File: config.mk
export PLATFORM = ihp-sg13g2
export DESIGN_NAME = fetch_unit
export DESIGN_NICKNAME = d
export VERILOG_FILES = /design/src/rtl/fetch_unit_pkg.sv /design/src/rtl/fetch_queue.sv /design/src/rtl/fetch_unit.sv
export SDC_FILE = /design/constraint.sdc
export NUM_CORES = 1
export LEC_CHECK = 0
export BUFFER_PORTS_ARGS = -buffer_cell sg13g2_buf_2
export CORE_MARGIN = 24
export CORE_UTILIZATION = 31
export CTS_BUF_LIST = sg13g2_buf_16
export DETAILED_ROUTE_END_ITERATION = 16
export GPL_ROUTABILITY_DRIVEN = 0
export MAX_ROUTING_LAYER = Metal4
export PLACE_DENSITY = 0.5
export SYNTH_ARGS = -nofsm -noshare
export SYNTH_HDL_FRONTEND = slang
export SYNTH_SLANG_ARGS = --single-unit
File: constraint.sdc
create_clock -name clk -period 3.8 [get_ports clk]
set_input_delay 0.38 -clock clk [delete_from_list [all_inputs] [get_ports clk]]
set_output_delay 0.38 -clock clk [all_outputs]
set_load 0.05 [all_outputs]
File: src/rtl/fetch_unit_pkg.sv
// Shared fetch-stage constants, queue entry layout and FSM encodings.
package fetch_unit_pkg;

    localparam int unsigned XLEN     = 32;
    localparam int unsigned ILEN     = 32;
    localparam int unsigned PC_STEP  = 4;
    localparam int unsigned FQ_DEPTH = 2;

    localparam logic [1:0] S_RUN   = 2'd0;
    localparam logic [1:0] S_STALL = 2'd1;
    localparam logic [1:0] S_FLUSH = 2'd2;

    typedef struct packed {
        logic [XLEN-1:0] pc;
        logic [ILEN-1:0] instr;
    } fetch_entry_t;

    // Redirect targets are forced onto a word boundary.
    function automatic logic [XLEN-1:0] align_word(input logic [XLEN-1:0] addr);
        return {addr[XLEN-1:2], 2'b00};
    endfunction

endpackage

File: src/rtl/fetch_queue.sv
// Small synchronous FIFO of fetched {pc, instr} entries with flush; flush wins over push/pop.
module fetch_queue
    import fetch_unit_pkg::*;
#(
    parameter int unsigned DEPTH = FQ_DEPTH
) (
    input  logic                         clk,
    input  logic                         reset,
    input  logic                         push_i,
    input  fetch_entry_t                 push_data_i,
    input  logic                         pop_i,
    input  logic                         flush_i,
    output fetch_entry_t                 head_o,
    output logic                         empty_o,
    output logic [$clog2(DEPTH):0]       count_o
);

    localparam int unsigned AW = $clog2(DEPTH);
    localparam int unsigned CW = AW + 1;

    fetch_entry_t    mem_q [DEPTH];
    logic [AW-1:0]   wr_ptr_q, wr_ptr_d;
    logic [AW-1:0]   rd_ptr_q, rd_ptr_d;
    logic [CW-1:0]   count_q, count_d;
    logic            full;
    logic            push_ok;
    logic            pop_ok;

    assign full    = (count_q == CW'(DEPTH));
    assign empty_o = (count_q == '0);
    assign count_o = count_q;
    assign head_o  = mem_q[rd_ptr_q];

    assign pop_ok  = pop_i & ~empty_o;
    assign push_ok = push_i & (~full | pop_ok);

    always_comb begin
        wr_ptr_d = wr_ptr_q;
        rd_ptr_d = rd_ptr_q;
        count_d  = count_q;
        if (flush_i) begin
            wr_ptr_d = '0;
            rd_ptr_d = '0;
            count_d  = '0;
        end else begin
            if (push_ok) wr_ptr_d = AW'(wr_ptr_q + AW'(1));
            if (pop_ok)  rd_ptr_d = AW'(rd_ptr_q + AW'(1));
            count_d = CW'(count_q + CW'(push_ok) - CW'(pop_ok));
        end
    end

    always_ff @(posedge clk or posedge reset) begin
        if (reset) begin
            wr_ptr_q <= '0;
            rd_ptr_q <= '0;
            count_q  <= '0;
        end else begin
            wr_ptr_q <= wr_ptr_d;
            rd_ptr_q <= rd_ptr_d;
            count_q  <= count_d;
        end
    end

    // Payload storage needs no reset; occupancy is tracked by the pointers.
    always_ff @(posedge clk) begin
        if (push_ok && !flush_i) begin
            mem_q[wr_ptr_q] <= push_data_i;
        end
    end

endmodule

File: src/rtl/fetch_unit.sv
// Instruction-fetch stage: credit-limited issue to a 1-cycle imem, PC steering,
// redirect flush and a small output queue towards decode.
module fetch_unit
    import fetch_unit_pkg::*;
#(
    parameter int unsigned DEPTH = FQ_DEPTH
) (
    input  logic            clk,
    input  logic            reset,
    input  logic [XLEN-1:0] pc_cur,
    output logic [XLEN-1:0] pc_next,
    output logic            imem_en,
    output logic [XLEN-1:0] imem_addr,
    input  logic [XLEN-1:0] imem_rdata,
    input  logic            redirect_valid,
    input  logic [XLEN-1:0] redirect_target,
    input  logic            fetch_enable,
    output logic            out_valid,
    input  logic            out_ready,
    output logic [XLEN-1:0] out_instr,
    output logic [XLEN-1:0] out_pc,
    output logic            misalign
);

    localparam int unsigned QCW = $clog2(DEPTH) + 1;
    localparam int unsigned CRW = QCW + 1;

    logic [1:0]      state_q, state_d;
    logic            inflight_q, inflight_d;
    logic            drop_q, drop_d;
    logic [XLEN-1:0] tag_q, tag_d;

    fetch_entry_t    q_head;
    fetch_entry_t    q_push_data;
    logic            q_empty;
    logic [QCW-1:0]  q_count;
    logic            q_push;
    logic            pop;
    logic            issue;
    logic [CRW-1:0]  credit_used;

    assign out_valid = ~q_empty & ~redirect_valid;
    assign pop       = out_valid & out_ready;
    assign out_pc    = q_head.pc;
    assign out_instr = q_head.instr;

    // Entries held plus the one in flight, minus the one leaving this cycle.
    assign credit_used = CRW'(CRW'(q_count) + CRW'(inflight_q) - CRW'(pop));
    assign issue       = ~reset & fetch_enable & ~redirect_valid
                       & (credit_used < CRW'(DEPTH));

    assign imem_en   = issue;
    assign imem_addr = pc_cur;
    assign misalign  = ~reset & redirect_valid & (|redirect_target[1:0]);

    assign q_push            = inflight_q & ~drop_q;
    assign q_push_data.pc    = tag_q;
    assign q_push_data.instr = imem_rdata;

    always_comb begin
        pc_next = pc_cur;
        if (redirect_valid) begin
            pc_next = align_word(redirect_target);
        end else if (issue) begin
            pc_next = XLEN'(pc_cur + XLEN'(PC_STEP));
        end
    end

    // State/flag next values; a redirect re-arms drop for any response still in flight.
    always_comb begin
        state_d    = state_q;
        inflight_d = issue;
        drop_d     = 1'b0;
        tag_d      = issue ? pc_cur : tag_q;
        case (state_q)
            S_RUN:   state_d = issue ? S_RUN : S_STALL;
            S_STALL: state_d = issue ? S_RUN : S_STALL;
            S_FLUSH: state_d = S_RUN;
            default: state_d = S_RUN;
        endcase
        if (redirect_valid) begin
            state_d = S_FLUSH;
            drop_d  = inflight_q;
        end
    end

    always_ff @(posedge clk or posedge reset) begin
        if (reset) begin
            state_q    <= S_RUN;
            inflight_q <= 1'b0;
            drop_q     <= 1'b0;
            tag_q      <= '0;
        end else begin
            state_q    <= state_d;
            inflight_q <= inflight_d;
            drop_q     <= drop_d;
            tag_q      <= tag_d;
        end
    end

    fetch_queue #(
        .DEPTH (DEPTH)
    ) u_queue (
        .clk         (clk),
        .reset       (reset),
        .push_i      (q_push),
        .push_data_i (q_push_data),
        .pop_i       (pop),
        .flush_i     (redirect_valid),
        .head_o      (q_head),
        .empty_o     (q_empty),
        .count_o     (q_count)
    );

endmodule

* Yosys cells after proc, flatten, opt, wreduce, memory -nomap -nowiden
Memory sizes are Yosys's and may differ from the RTL's.
Cells that the tools add are included.
** Word-level totals
- Bits in writable memories :: 128
- Memories kept :: 1
- Register bits :: 38
- Output and inout bits :: 131
** Memory list
- u_queue.mem_q :: depth 2, bits a word 64, rd ports 1, clocked after memory_dff 0, write ports 1, RTL line fetch_queue.sv:21 : fetch_entry_t mem_q [DEPTH];
** Operators by class
- Add/subtract/negate cells :: 7
- Bitwise logic cells :: 16
- Reductions and logical operators :: 6
- Multiplexer cells :: 10
- $lt $le $gt $ge :: 1
- Equality and inequality tests :: 1
** Operators with widths (count)
- $mux 32 :: 2
- $add 32x3->32 const B :: 1
- $and 1x1->1 :: 10
- $mux 1 :: 7
- $not 1->1 :: 5
- $reduce_bool 2->1 :: 2
- $add 2x1->3 :: 1
- $lt 3x2->1 const B :: 1
- $sub 3x1->3 :: 1
- $add 1x1->1 const B :: 2
- $add 2x1->2 :: 1
- $eq 2x2->1 const B :: 1
- $logic_not 2->1 :: 1
- $mux 2 :: 1
- $reduce_or 2->1 :: 1
- $sub 2x1->2 :: 1
- $logic_and 1x1->1 :: 1
- $logic_not 1->1 :: 1
- $or 1x1->1 :: 1

* Logic depth before layout (Yosys ltp)
Gate-level depths: netlist of the first run.
- Depth in word-level cells :: 10
- Depth in mapped cells :: 9
- Mapped depth without buffers :: 5

* Cells and area by module
Synthesis of the first run repeated with hierarchy kept, for this count alone.
** Second synthesis, totals
- Cell total of the unflattened synthesis :: 705
- Area total of the unflattened synthesis :: 15600.1 um^2
** Modules (own cells, without submodules)
- fetch_queue :: times used 1, area each 10715.8 um^2, cells an instance 373
- fetch_unit :: times used 1, area each 4884.3 um^2, cells an instance 332

* Worst setup path before layout of the first run
OpenSTA, ideal clock, no wires.
- Path kind :: input to output
- Start point :: in reset
- End point :: out pc_next[24]
- Cell stages on the path :: 8
- Path slack :: 1.325 ns
- Arrival time :: 2.095 ns
- Required time :: 3.420 ns
- Cell sequence :: inv_1 > and3_1 > buf_2 > nand4_1 > buf_4 > buf_4 > o21ai_1 > nand3_1
** Between the ends
- Word-level cells in the longest chain between the ends :: 6
** Ends and longest elaborated chain
- from (decl) :: RTL line fetch_unit.sv:9 : input logic reset,
- $not 1->1 :: RTL line fetch_unit.sv:49 : assign issue = ~reset & fetch_enable & ~redirect_valid
- $and 1x1->1 (2 in series) :: RTL line fetch_unit.sv:49
- $and 1x1->1 :: RTL line fetch_unit.sv:50 : & (credit_used < CRW'(DEPTH));
- $mux 32 :: RTL line fetch_unit.sv:64 : end else if (issue) begin
- $mux 32 :: RTL line fetch_unit.sv:62 : if (redirect_valid) begin
- to (decl) :: RTL line fetch_unit.sv:11 : output logic [XLEN-1:0] pc_next,
Every way passes these cells.

* Final worst setup path of the first run
- Start point :: in pc_cur[9]
- End point :: out pc_next[23]
** Between the ends
- Word-level cells in the longest chain between the ends :: 3
** Ends and longest elaborated chain
- from (decl) :: RTL line fetch_unit.sv:10 : input logic [XLEN-1:0] pc_cur,
- $add 32x3->32 :: RTL line fetch_unit.sv:65 : pc_next = XLEN'(pc_cur + XLEN'(PC_STEP));
- $mux 32 :: RTL line fetch_unit.sv:64
- $mux 32 :: RTL line fetch_unit.sv:62
Every way passes these cells.

==> results of run 1 <==
## critical path: cells and delay by family
kind | cells | cell delay [ns]
buf+inv | 3 | 0.49
simple gates | 5 | 1.10
## stage by stage
stage / hold WS [ns] / power [W] / utilization [%] / std cells
floorplan: 0.273 / 0.00381 / - / 830
global placement: 0.291 / 0.00419 / 37.6 / 1045
detailed placement: 0.297 / 0.00419 / 37.6 / 1045
CTS: 0.243 / 0.00678 / 42.4 / 1100
global route: 0.241 / 0.00695 / 42.4 / 1100
finish: 0.287 / 0.00671 / 42.4 / 1100
## routing by layer
| metal | track usage, % | vias to the layer above | share of wire [%] |
|---|---|---|---|
| Metal3 | 11.4 | 30 | 50 |
| Metal2 | 13.5 | 2732 | 50 |
| Metal1 | - | 3256 | - |
| Metal5 | - | - | 0 |
| Metal4 | 0 | 0 | 0.45 |
## final timing paths
path	from	endpoint	slack [ns]
setup / recovery	pc_cur[9]	pc_next[23]	1.45
hold / removal	imem_rdata[15]	u_queue.mem_q[1][15]$_DFFE_PP_	0.29
setup reg to reg	inflight_q$_DFF_PP0_	u_queue.mem_q[0][53]$_DFFE_PP_	1.86
hold reg to reg	tag_q[5]$_DFFE_PP0P_	tag_q[5]$_DFFE_PP0P_	0.30
max in group asynchronous	reset	tag_q[2]$_DFFE_PP0P_	2.83
min in group asynchronous	reset	tag_q[27]$_DFFE_PP0P_	0.45
## final cells by class
type / instances / area [sq um] / area share, %
sequential: 166 / 8130 / 40.4
multi-input combinational: 441 / 6150 / 30.6
timing repair buffer: 296 / 2570 / 12.8
clock buffer: 49 / 2220 / 11.0
tie: 128 / 929 / 4.62
inverter: 14 / 78.0 / 0.388
clock inverter: 6 / 32.7 / 0.162
## cell usage in the layout, fill, tap and decap left out, drive strengths merged, types with 6 or more instances in the layout
master / netlist / layout
nand3: 37 / 37
inv: 14 / 20
nand4: 11 / 11
or4: 23 / 23
mux2: 221 / 221
buf: 80 / 345
nand2: 45 / 45
nor2: 9 / 9
dfrbpq: 166 / 166
tiehi: 1 / 128
o21ai: 39 / 39
nor2b: 28 / 28
nor3: 6 / 6
## power breakdown
group / internal [W] / switching, W
Sequential: 0.00286 / 0.000130
Combinational: 0.000461 / 0.000699
Clock: 0.00187 / 0.000690
Total: 0.00519 / 0.00152
## synthesized netlist by cell type, types with 3 or more instances
cell type	n
dfrbpq_1	166
buf_1	47
nor2_1	9
o21ai_1	39
and2_1	3
nand3_1	37
xor2_1	3
nor3_1	6
or4_1	22
xnor2_1	4
mux2_1	220
and3_1	5
nor2b_1	27
inv_1	13
nand2_1	45
nand4_1	11
buf_2	24
buf_4	8
## cell families (layout without fill, tap and decap cells)
group	after synthesis	after routing	share of synthesized area, %
DFF	166	166	53.9
muxes	221	221	26.6
xor gates and xnor gates	7	7	0.674
AOI/OAI and AO/OA	42	42	2.60
buffers and inverters	95	365	5.24
and+or+nand+nor	171	171	10.9
other	1	128	0.0481
## sequential cells by signal, summed over array words and instances (netlist names)
name and cells:
u_queue.rd_ptr_q 1, u_queue.mem_q 128, drop_q 1, u_queue.wr_ptr_q 1, u_queue.count_o 2, inflight_q 1
tag_q 32
==> flow_summary.yaml, run 1 <==
detailed_routing:
  via_per_inst: 5.47
  wl_metal3_microns: 17300
  drt_iter0_markers: 250
  drt_wl_total_microns: 34600
  avgRoutedWirePerCell_microns: 31.4
  first_pass_iters: 4
  route.vias.total: 6018
  drc: 0
  antenna_left: 0
  dr_wl_metal4_microns: 155
  metal2_length_microns: 17100
grt:
  grt_pass1_wl_microns: 50100
  antenna_found_initial: 0
  grt_max_degree: 17
  grt_overflow_total: 0
  grt_pass1_vias: 6824
  track_usage_pct: 8.57
die:
  fp.dieH_microns: 269
  initial_core_util_pct: 31.8
  core_sq_um: 47500
  dieArea_sq_um: 72100
  tap_cells: 0
  die_width_microns: 269
  rows: 57
  io_pins: 232
timing:
  tightestPinTransition_ns: 0.587
  fin_crit_sh_pct: 61.8
  rsz0062_at_grt: "false"
  hold_violations: 0
  post-route-min-period_ns: 2.35
  totalNegativeSetupSlack_ns: 0
  max_freq_ghz: 0.426
  drv_fanout: 1
  setup_viol: 0
  setup_slack_ns: 1.45
  finClkSkew_ns: 0.00805
  maxSlewViolCount: 0
  slew_headroom_pct: 76.6
clock_network:
  cts_tree: "done"
  cts_made_buffers: 49
  path_clk_slew_ns: 0.02
  clock_path_buffers: 3
  clock_latency_ns: 0.29
  h-tree-depth: 5
  cts_setup_buffers: 0
  clock_sinks: 166
  cts-hold-fix-buffers: 0
  clock-root-buffer: "buf_16"
  ctsResizeCount: 0
synthesis:
  ys.flop_type: "dfrbpq_1"
  ys_warn_count: 1
  synthesis.area_sq_um: 15100
  synth.area.top_cells: "dfrbpq_1 (54%), mux2_1 (26%), o21ai_1 (2.3%)"
  synth_top_area_share_pct: 53.9
  syn_inst: 703
  yosys.area.top_type: "dfrbpq_1"
  postSynthAreaPerCell_sq_um: 21.5
  synth_seq_cells: 166
  yosysSeqAreaShare_pct: 53.9
  ys_types: 30
final_layout:
  area_delta_synth_final_pct: 33.4
  drive_above_1_share_pct: 26.0
  fillers: 2816
  final_nets: 1197
  insertedDiodeCount: 0
  final_area_sq_um: 20100
placed_design:
  place_ws_ns: 1.42
  dpl.hpwl_microns: 27500
  port_buffers: 231
  place_area_sq_um: 17900
setup_path:
  worst_r2r_path_depth: 6
  worstPathArrival_ns: 1.97
  cp-start-kind: "primary input"
  cp_data_required_time_ns: 3.42
  cp_slowest_cell: "nand4_1"
  end_kind: "primary output"
  cpPeakStageDelay_ns: 0.46
  crit_chain: "buf_2 > nand4_1 > nor3_1 > nand4_1 > buf_1 > or4_2 > nand3_1 > buf_2"
  cp_max_fo: 7
  critPathKind: "primary input to primary output"
pwr:
  power_leakage_nw: 1860
  p_per_area_nw_per_um2: 334
  peakVddDrop_mv: 6.11
worst_hold_path:
  whs_path_depth: 2
  hold_class: "primary input to flop"
outcome:
  status: "complete, but fails checks"
  violations: "fanout limit"
run:
  maxCapViolCount: 0
Note: power is estimated with default switching activity, not from simulation.
==> run 2, diff against run 1 <==
Settings changed: ABC_AREA set to 1, PLACE_DENSITY 0.5 to 0.53.
Clock period 3.8 ns to 2.15 ns, I/O delays scaled along.
==> run 2 against run 1 <==
  * Highest routed layer unchanged
  * Flip-flop and latch count did not move
  * The run ends with fanout limit, setup timing unresolved
  * Largest cell class unchanged
  * Via count up 16%
  * Cell count rose by 26%
  * Critical endpoint is now pc_next[25]
==> flow_summary.yaml, run 2 <==
timing:
  finClkSkew_ns: 0.00245
  drv_fanout: 1
  post-route-min-period_ns: 2.26
  maxSlewViolCount: 0
  finalHoldWorstSlack_ns: 0.121
  setup_slack_ns: -0.109
  max_freq_ghz: 0.443
  fin_crit_sh_pct: 105
  totalNegativeSetupSlack_ns: -0.688
  hold_violations: 0
  setup_viol: 10
  slew_headroom_pct: 89.6
  rsz0062_at_grt: "true"
  tightestPinTransition_ns: 0.261
pwr:
  power.switching_w: 0.00259
  intPower_w: 0.00887
  power_leakage_nw: 1780
  pwr-share-seq_pct: 44.5
  power_frac_clock_pct: 39.4
  pwr-share-comb_pct: 16.1
  switching_share_pct: 22.6
  peakVddDrop_mv: 7.59
  p_per_area_nw_per_um2: 552
final_layout:
  area_delta_synth_final_pct: 39.6
  fillers: 2928
  insertedDiodeCount: 0
  ff_latch_area_sq_um: 8140
  multi_input_comb_area_sq_um: 5580
  fin_util_pct: 44.0
  fin_cells: 1386
  drive_above_1_share_pct: 23.9
  layout_commonest_cell: "buf_2"
  regMostFlops: "u_queue.mem_q"
  final_nets: 1483
  mostFrequentLayoutCells: "buf_2 (226), nand2_1 (193), o21ai_1 (177)"
  largest_reg_flops: 128
clock_network:
  clock_path_buffers: 3
  path_clk_slew_ns: 0.02
  clock_latency_ns: 0.28
  clock_sinks: 166
  clock-root-buffer: "buf_16"
  cts_made_buffers: 49
  h-tree-depth: 5
  cts_tree: "done"
grt:
  grtUsagemetal4_pct: 0.0239
  grt_use_metal3_pct: 11.7
  grt_pass1_wl_microns: 51300
  grt_pass1_vias: 7746
  grt_use_metal2_pct: 13.1
  grt_max_degree: 17
  antenna_found_initial: 0
  top_usage_layer: "Metal2"
  grt_overflow_total: 0
  track_usage_pct: 8.56
detailed_routing:
  drt_wl_total_microns: 33900
  via_per_inst: 5.04
  drc: 0
  drt_iter0_markers: 194
  avgRoutedWirePerCell_microns: 24.4
  route.vias.total: 6983
  antenna_left: 0
  first_pass_iters: 4
die:
  die_width_microns: 267
  dieArea_sq_um: 71300
  fp.dieH_microns: 267
  tap_cells: 0
  initial_core_util_pct: 31.5
  rows: 57
  io_pins: 232
  core_sq_um: 47200
synthesis:
  ys.flop_type: "dfrbpq_1"
  synthesis.area_sq_um: 14900
  postSynthAreaPerCell_sq_um: 16.1
  synth.area.top_cells: "dfrbpq_1 (55%), o21ai_1 (11%), nand2_1 (9.7%)"
  syn_inst: 926
  synth_top_area_share_pct: 54.7
  ys_warn_count: 1
  ys_types: 27
  yosys-top-cells-count: "nand2_1 (198), o21ai_1 (177), dfrbpq_1 (166)"
  yosysSeqAreaShare_pct: 54.7
  synth_seq_cells: 166
  synth.most_common_cell: "nand2_1"
  yosys.area.top_type: "dfrbpq_1"
worst_hold_path:
  whs_path_depth: 3
  hold_end: "u_queue.mem_q[0][28]$_DFFE_PP_"
  min_from: "imem_rdata[28]"
  hold_class: "primary input to flop"
outcome:
  violations: "fanout limit, setup timing"
  status: "complete, but fails checks"
setup_path:
  r2r_end: "u_queue.count_o[1]$_DFF_PP0_"
  critPathKind: "flop to primary output"
  cp_max_fo: 3
  cp_data_required_time_ns: 1.93
  worstPathArrival_ns: 2.04
  end_kind: "primary output"
  r2r-start: "u_queue.count_o[0]$_DFF_PP0_"
  cp-start-kind: "flop"
  worst_r2r_path_depth: 25
  r2r_slack_ns: 0.15
  worstSetupStartpoint: "u_queue.count_o[0]$_DFF_PP0_"
placed_design:
  dpl.hpwl_microns: 26700
  port_buffers: 231
  place_ws_ns: 0.0558
  dp.cells: 1293
run:
  maxCapViolCount: 0
run 2: cell types whose count changed in the layout (fill, tap and decap cells not counted), moves of 24 or more:
cell | previous run | this run
o21ai_1 | 39 | 177
mux2_1 | 220 | 65
buf_1 | 64 | 114
inv_1 | 19 | 109
nand3_1 | 37 | 13
nor2b_1 | 27 | 1
nand2_1 | 45 | 193
nor2_1 | 9 | 33
run 2: what timing repair did:
item                       4_1_cts  5_1_grt
setup endpoints to repair       11       22
pin swaps                        7       19
setup buffers                   26       17
hold buffers                     0        0
resized for setup                7       44
gates cloned                     0        0
run 2: final cells by class:
| type | count | share of cell area [%] |
|---|---|---|
| Sequential cell | 166 | 39.2 |
| Inverter | 108 | 2.95 |
| Clock inverter | 6 | 0.157 |
| Clock buffer | 49 | 10.7 |
| Multi-Input combinational cell | 567 | 26.9 |
| Timing Repair Buffer | 362 | 15.6 |
| Tie cell | 128 | 4.48 |
run 2: cell families after synthesis:
group | share of synthesized area (%)
AND/OR/NAND/NOR | 15.2
AO/OA/AOI/OAI | 12.2
buffers and inverters | 8.19
flip-flops | 54.7
multiplexers | 7.93
XOR/XNOR | 1.66
other | 0.0488
run 2: worst max path at each step:
| stage | endpoint | slack, ns | cells past startpoint |
|---|---|---|---|
| global route | pc_next[30] | -0.29 | 17 |
| floorplan | pc_next[25] | 0.03 | 12 |
| CTS | pc_next[29] | -0.02 | 17 |
| global placement | pc_next[29] | 0.08 | 17 |
| finish | pc_next[25] | -0.11 | 18 |
| detailed placement | pc_next[29] | 0.06 | 16 |
run 2: worst max-delay path: stages, from the launching register on:
cell and delay, ns:
dfrbpq_2 0.19, nor2_2 0.06, nor2b_2 0.04, buf_2 0.08
nand2_2 0.04, nand2_2 0.05, nand3_1 0.06, buf_2 0.09
nand4_1 0.11, buf_4 0.11, buf_2 0.09, nor2_2 0.07
nand2_2 0.07, nor2b_2 0.06, nand2b_2 0.07, nor4_2 0.17
xnor2_1 0.12, o21ai_1 0.11, buf_4 0.16
run 2: per-layer routing:
layer | vias to the layer above | wire length (microns)
Metal5 | - | 0
Metal4 | 0 | 91
Metal3 | 24 | 17700
Metal2 | 3070 | 16100
Metal1 | 3889 | -
run 2: power groups by stage:
stage	logic, W	registers, W	clock network (W)
6_report	0.00184	0.00510	0.00452
3_5_place_dp	0.00185	0.00513	0
2_1_floorplan	0.00130	0.00507	0
4_1_cts	0.00186	0.00510	0.00460
3_3_place_gp	0.00184	0.00513	0
5_1_grt	0.00202	0.00515	0.00473
run 2: stage by stage:
step	total power [W]	area, sq um
3_3_place_gp	0.00696	18000
3_5_place_dp	0.00698	18000
2_1_floorplan	0.00637	15800
4_1_cts	0.0116	20500
5_1_grt	0.0119	20800
6_report	0.0115	20800
==> run 3, diff against run 2 <==
Settings changed: REMOVE_ABC_BUFFERS set to 1, SETUP_SLACK_MARGIN set to 0.02.
==> run 3 against run 2 <==
  * Wire length is 8.4% higher
  * Clock skew grew 0.017 ns
  * Register-to-register slack got worse by 0.21 ns
  * Sequential power about the same
  * Die area stayed put
  * The run still ends with fanout limit, setup timing unresolved
  * Largest cell class unchanged
  * Fmax down 0.15%
  * First-iteration DRC count rose by 37%
  * Critical path type unchanged
  * Hold slack got worse by 0.010 ns
==> flow_summary.yaml, run 3 (synthesized netlist as in run 2, its figures left out) <==
outcome:
  status: "complete, but fails checks"
  violations: "fanout limit, setup timing"
detailed_routing:
  route.vias.total: 7354
  via_per_inst: 5.15
  drt_iter0_markers: 266
  antenna_left: 0
  avgRoutedWirePerCell_microns: 25.7
  drt_wl_total_microns: 36700
  first_pass_iters: 4
  drc: 0
timing:
  slew_headroom_pct: 89.2
  setup_viol: 13
  hold_violations: 0
  drv_fanout: 1
  finClkSkew_ns: 0.0195
  post-route-min-period_ns: 2.26
  totalNegativeSetupSlack_ns: -0.830
  maxSlewViolCount: 0
  fin_crit_sh_pct: 105
  max_freq_ghz: 0.442
  tightestPinTransition_ns: 0.270
  setup_slack_ns: -0.112
  rsz0062_at_grt: "true"
setup_path:
  cp_max_fo: 4
  worstSetupStartpoint: "u_queue.count_o[0]$_DFF_PP0_"
  cp_slowest_cell: "dfrbpq_2"
  worstPathArrival_ns: 2.05
  crit_family: "simple AND/OR/NAND/NOR gates"
  critPathKind: "flop to primary output"
  crit_chain: "nor2_2 > nor2b_2 > nand3_1 > buf_1 > nand3_1 > buf_1 > nand4_1 > buf_4 > nor2_2 > nand2_2 > nor2b_2 > nand2b_2 > buf_1 > o21ai_1 > nand2b_1 > o21ai_1 > buf_4"
  r2r_end: "u_queue.count_o[1]$_DFF_PP0_"
  cp.depth: 17
  r2r_slack_ns: -0.06
  end_kind: "primary output"
  cpPeakStageDelay_ns: 0.21
  cp_data_required_time_ns: 1.93
  cp-start-kind: "flop"
  critPathBufInv: 5
  worst_path_most_repeated_cell: "buf_1"
  worst_r2r_path_depth: 27
  r2r-start: "u_queue.count_o[0]$_DFF_PP0_"
final_layout:
  final_area_sq_um: 21200
  final_nets: 1526
  mostFrequentLayoutCells: "buf_2 (225), nand2_1 (186), o21ai_1 (177)"
  insertedDiodeCount: 0
  fillers: 2889
  regMostFlops: "u_queue.mem_q"
  area_delta_synth_final_pct: 42.4
  layout_commonest_cell: "buf_2"
  largest_reg_flops: 128
  fin_util_pct: 44.9
  drive_above_1_share_pct: 23.9
  fin_cells: 1429
placed_design:
  dp.cells: 1293
  place_area_sq_um: 18000
  port_buffers: 231
  dpl.hpwl_microns: 27700
worst_hold_path:
  whs_path_depth: 3
  hold_end: "u_queue.mem_q[1][2]$_DFFE_PP_"
  hold_class: "primary input to flop"
  min_from: "imem_rdata[2]"
clock_network:
  clock_latency_ns: 0.30
  clock_sinks: 166
  clock-root-buffer: "buf_16"
  h-tree-depth: 5
  clock_path_buffers: 3
  cts_tree: "done"
  cts_made_buffers: 49
  path_clk_slew_ns: 0.02
  cts-hold-fix-buffers: 0
die:
  die_width_microns: 267
  fp.dieH_microns: 267
  rows: 57
  core_sq_um: 47200
  dieArea_sq_um: 71300
  tap_cells: 0
  io_pins: 232
  initial_core_util_pct: 31.5
grt:
  antenna_found_initial: 0
  grt_overflow_total: 0
  grt_pass1_wl_microns: 54700
  grt_pass1_vias: 7875
  track_usage_pct: 9.22
  grt_max_degree: 17
pwr:
  p_per_area_nw_per_um2: 545
  peakVddDrop_mv: 8.26
  power_leakage_nw: 1760
  finalPower_w: 0.0115
run:
  maxCapViolCount: 0
-- run 3: cell types whose count changed in the layout (fill, tap and decap cells not counted), moves of 4 or more --
cell     previous run  this run
nand2_2             7        14
buf_8               5         9
buf_1             114       153
nand2_1           193       186
-- run 3: worst min-delay path: cells and delay by family --
family,cells,cell delay [ns]
AO/OA/AOI/OAI,1,0.06
buffers and inverters,2,0.10
-- run 3: layout make-up --
type | count | area (sq um) | share of cell area, %
Sequential cell | 166 | 8140 | 38.4
Timing Repair Buffer | 405 | 3630 | 17.1
Multi-Input combinational cell | 567 | 5610 | 26.5
Tie cell | 128 | 929 | 4.39
Inverter | 108 | 610 | 2.88
Clock inverter | 6 | 32.7 | 0.154
Clock buffer | 49 | 2220 | 10.5
-- run 3: per-stage QoR --
step,setup WS [ns],hold slack [ns]
after floorplan,-1.30,0.253
after global placement,-0.0000535,0.264
after detailed placement,-0.0114,0.279
after CTS,-0.0257,0.0841
after global routing,-0.259,0.0536
final,-0.112,0.111
-- run 3: timing repair --
action / CTS / global route
gates resized for setup: 17 / 44
setup buffers: 80 / 18
endpoints found under the setup margin: 13 / 23
hold endpoints to repair: 0 / 0
cloned: 0 / 0
pin swaps: 10 / 20
-- run 3: report_power, final --
group / switching (W) / internal [W]
sequential: 0.000171 / 0.00493
clock: 0.00125 / 0.00331
combinational: 0.00123 / 0.000638
-- run 3: worst max-delay path by stage --
stage,to,slack [ns]
finish,pc_next[21],-0.11
global route,pc_next[25],-0.26
CTS,u_queue.count_o[1]$_DFF_PP0_,-0.03
detailed placement,pc_next[28],-0.01
global placement,pc_next[28],-0.00005
floorplan,pc_next[5],-1.30
-- run 3: per-layer routing --
layer | up-vias | GRT usage (%) | wire, microns
Metal1 | 3975 | - | -
Metal2 | 3322 | 15.4 | 19000
Metal3 | 57 | 11.5 | 17400
Metal4 | 0 | 0.0717 | 318
Metal5 | - | - | 0
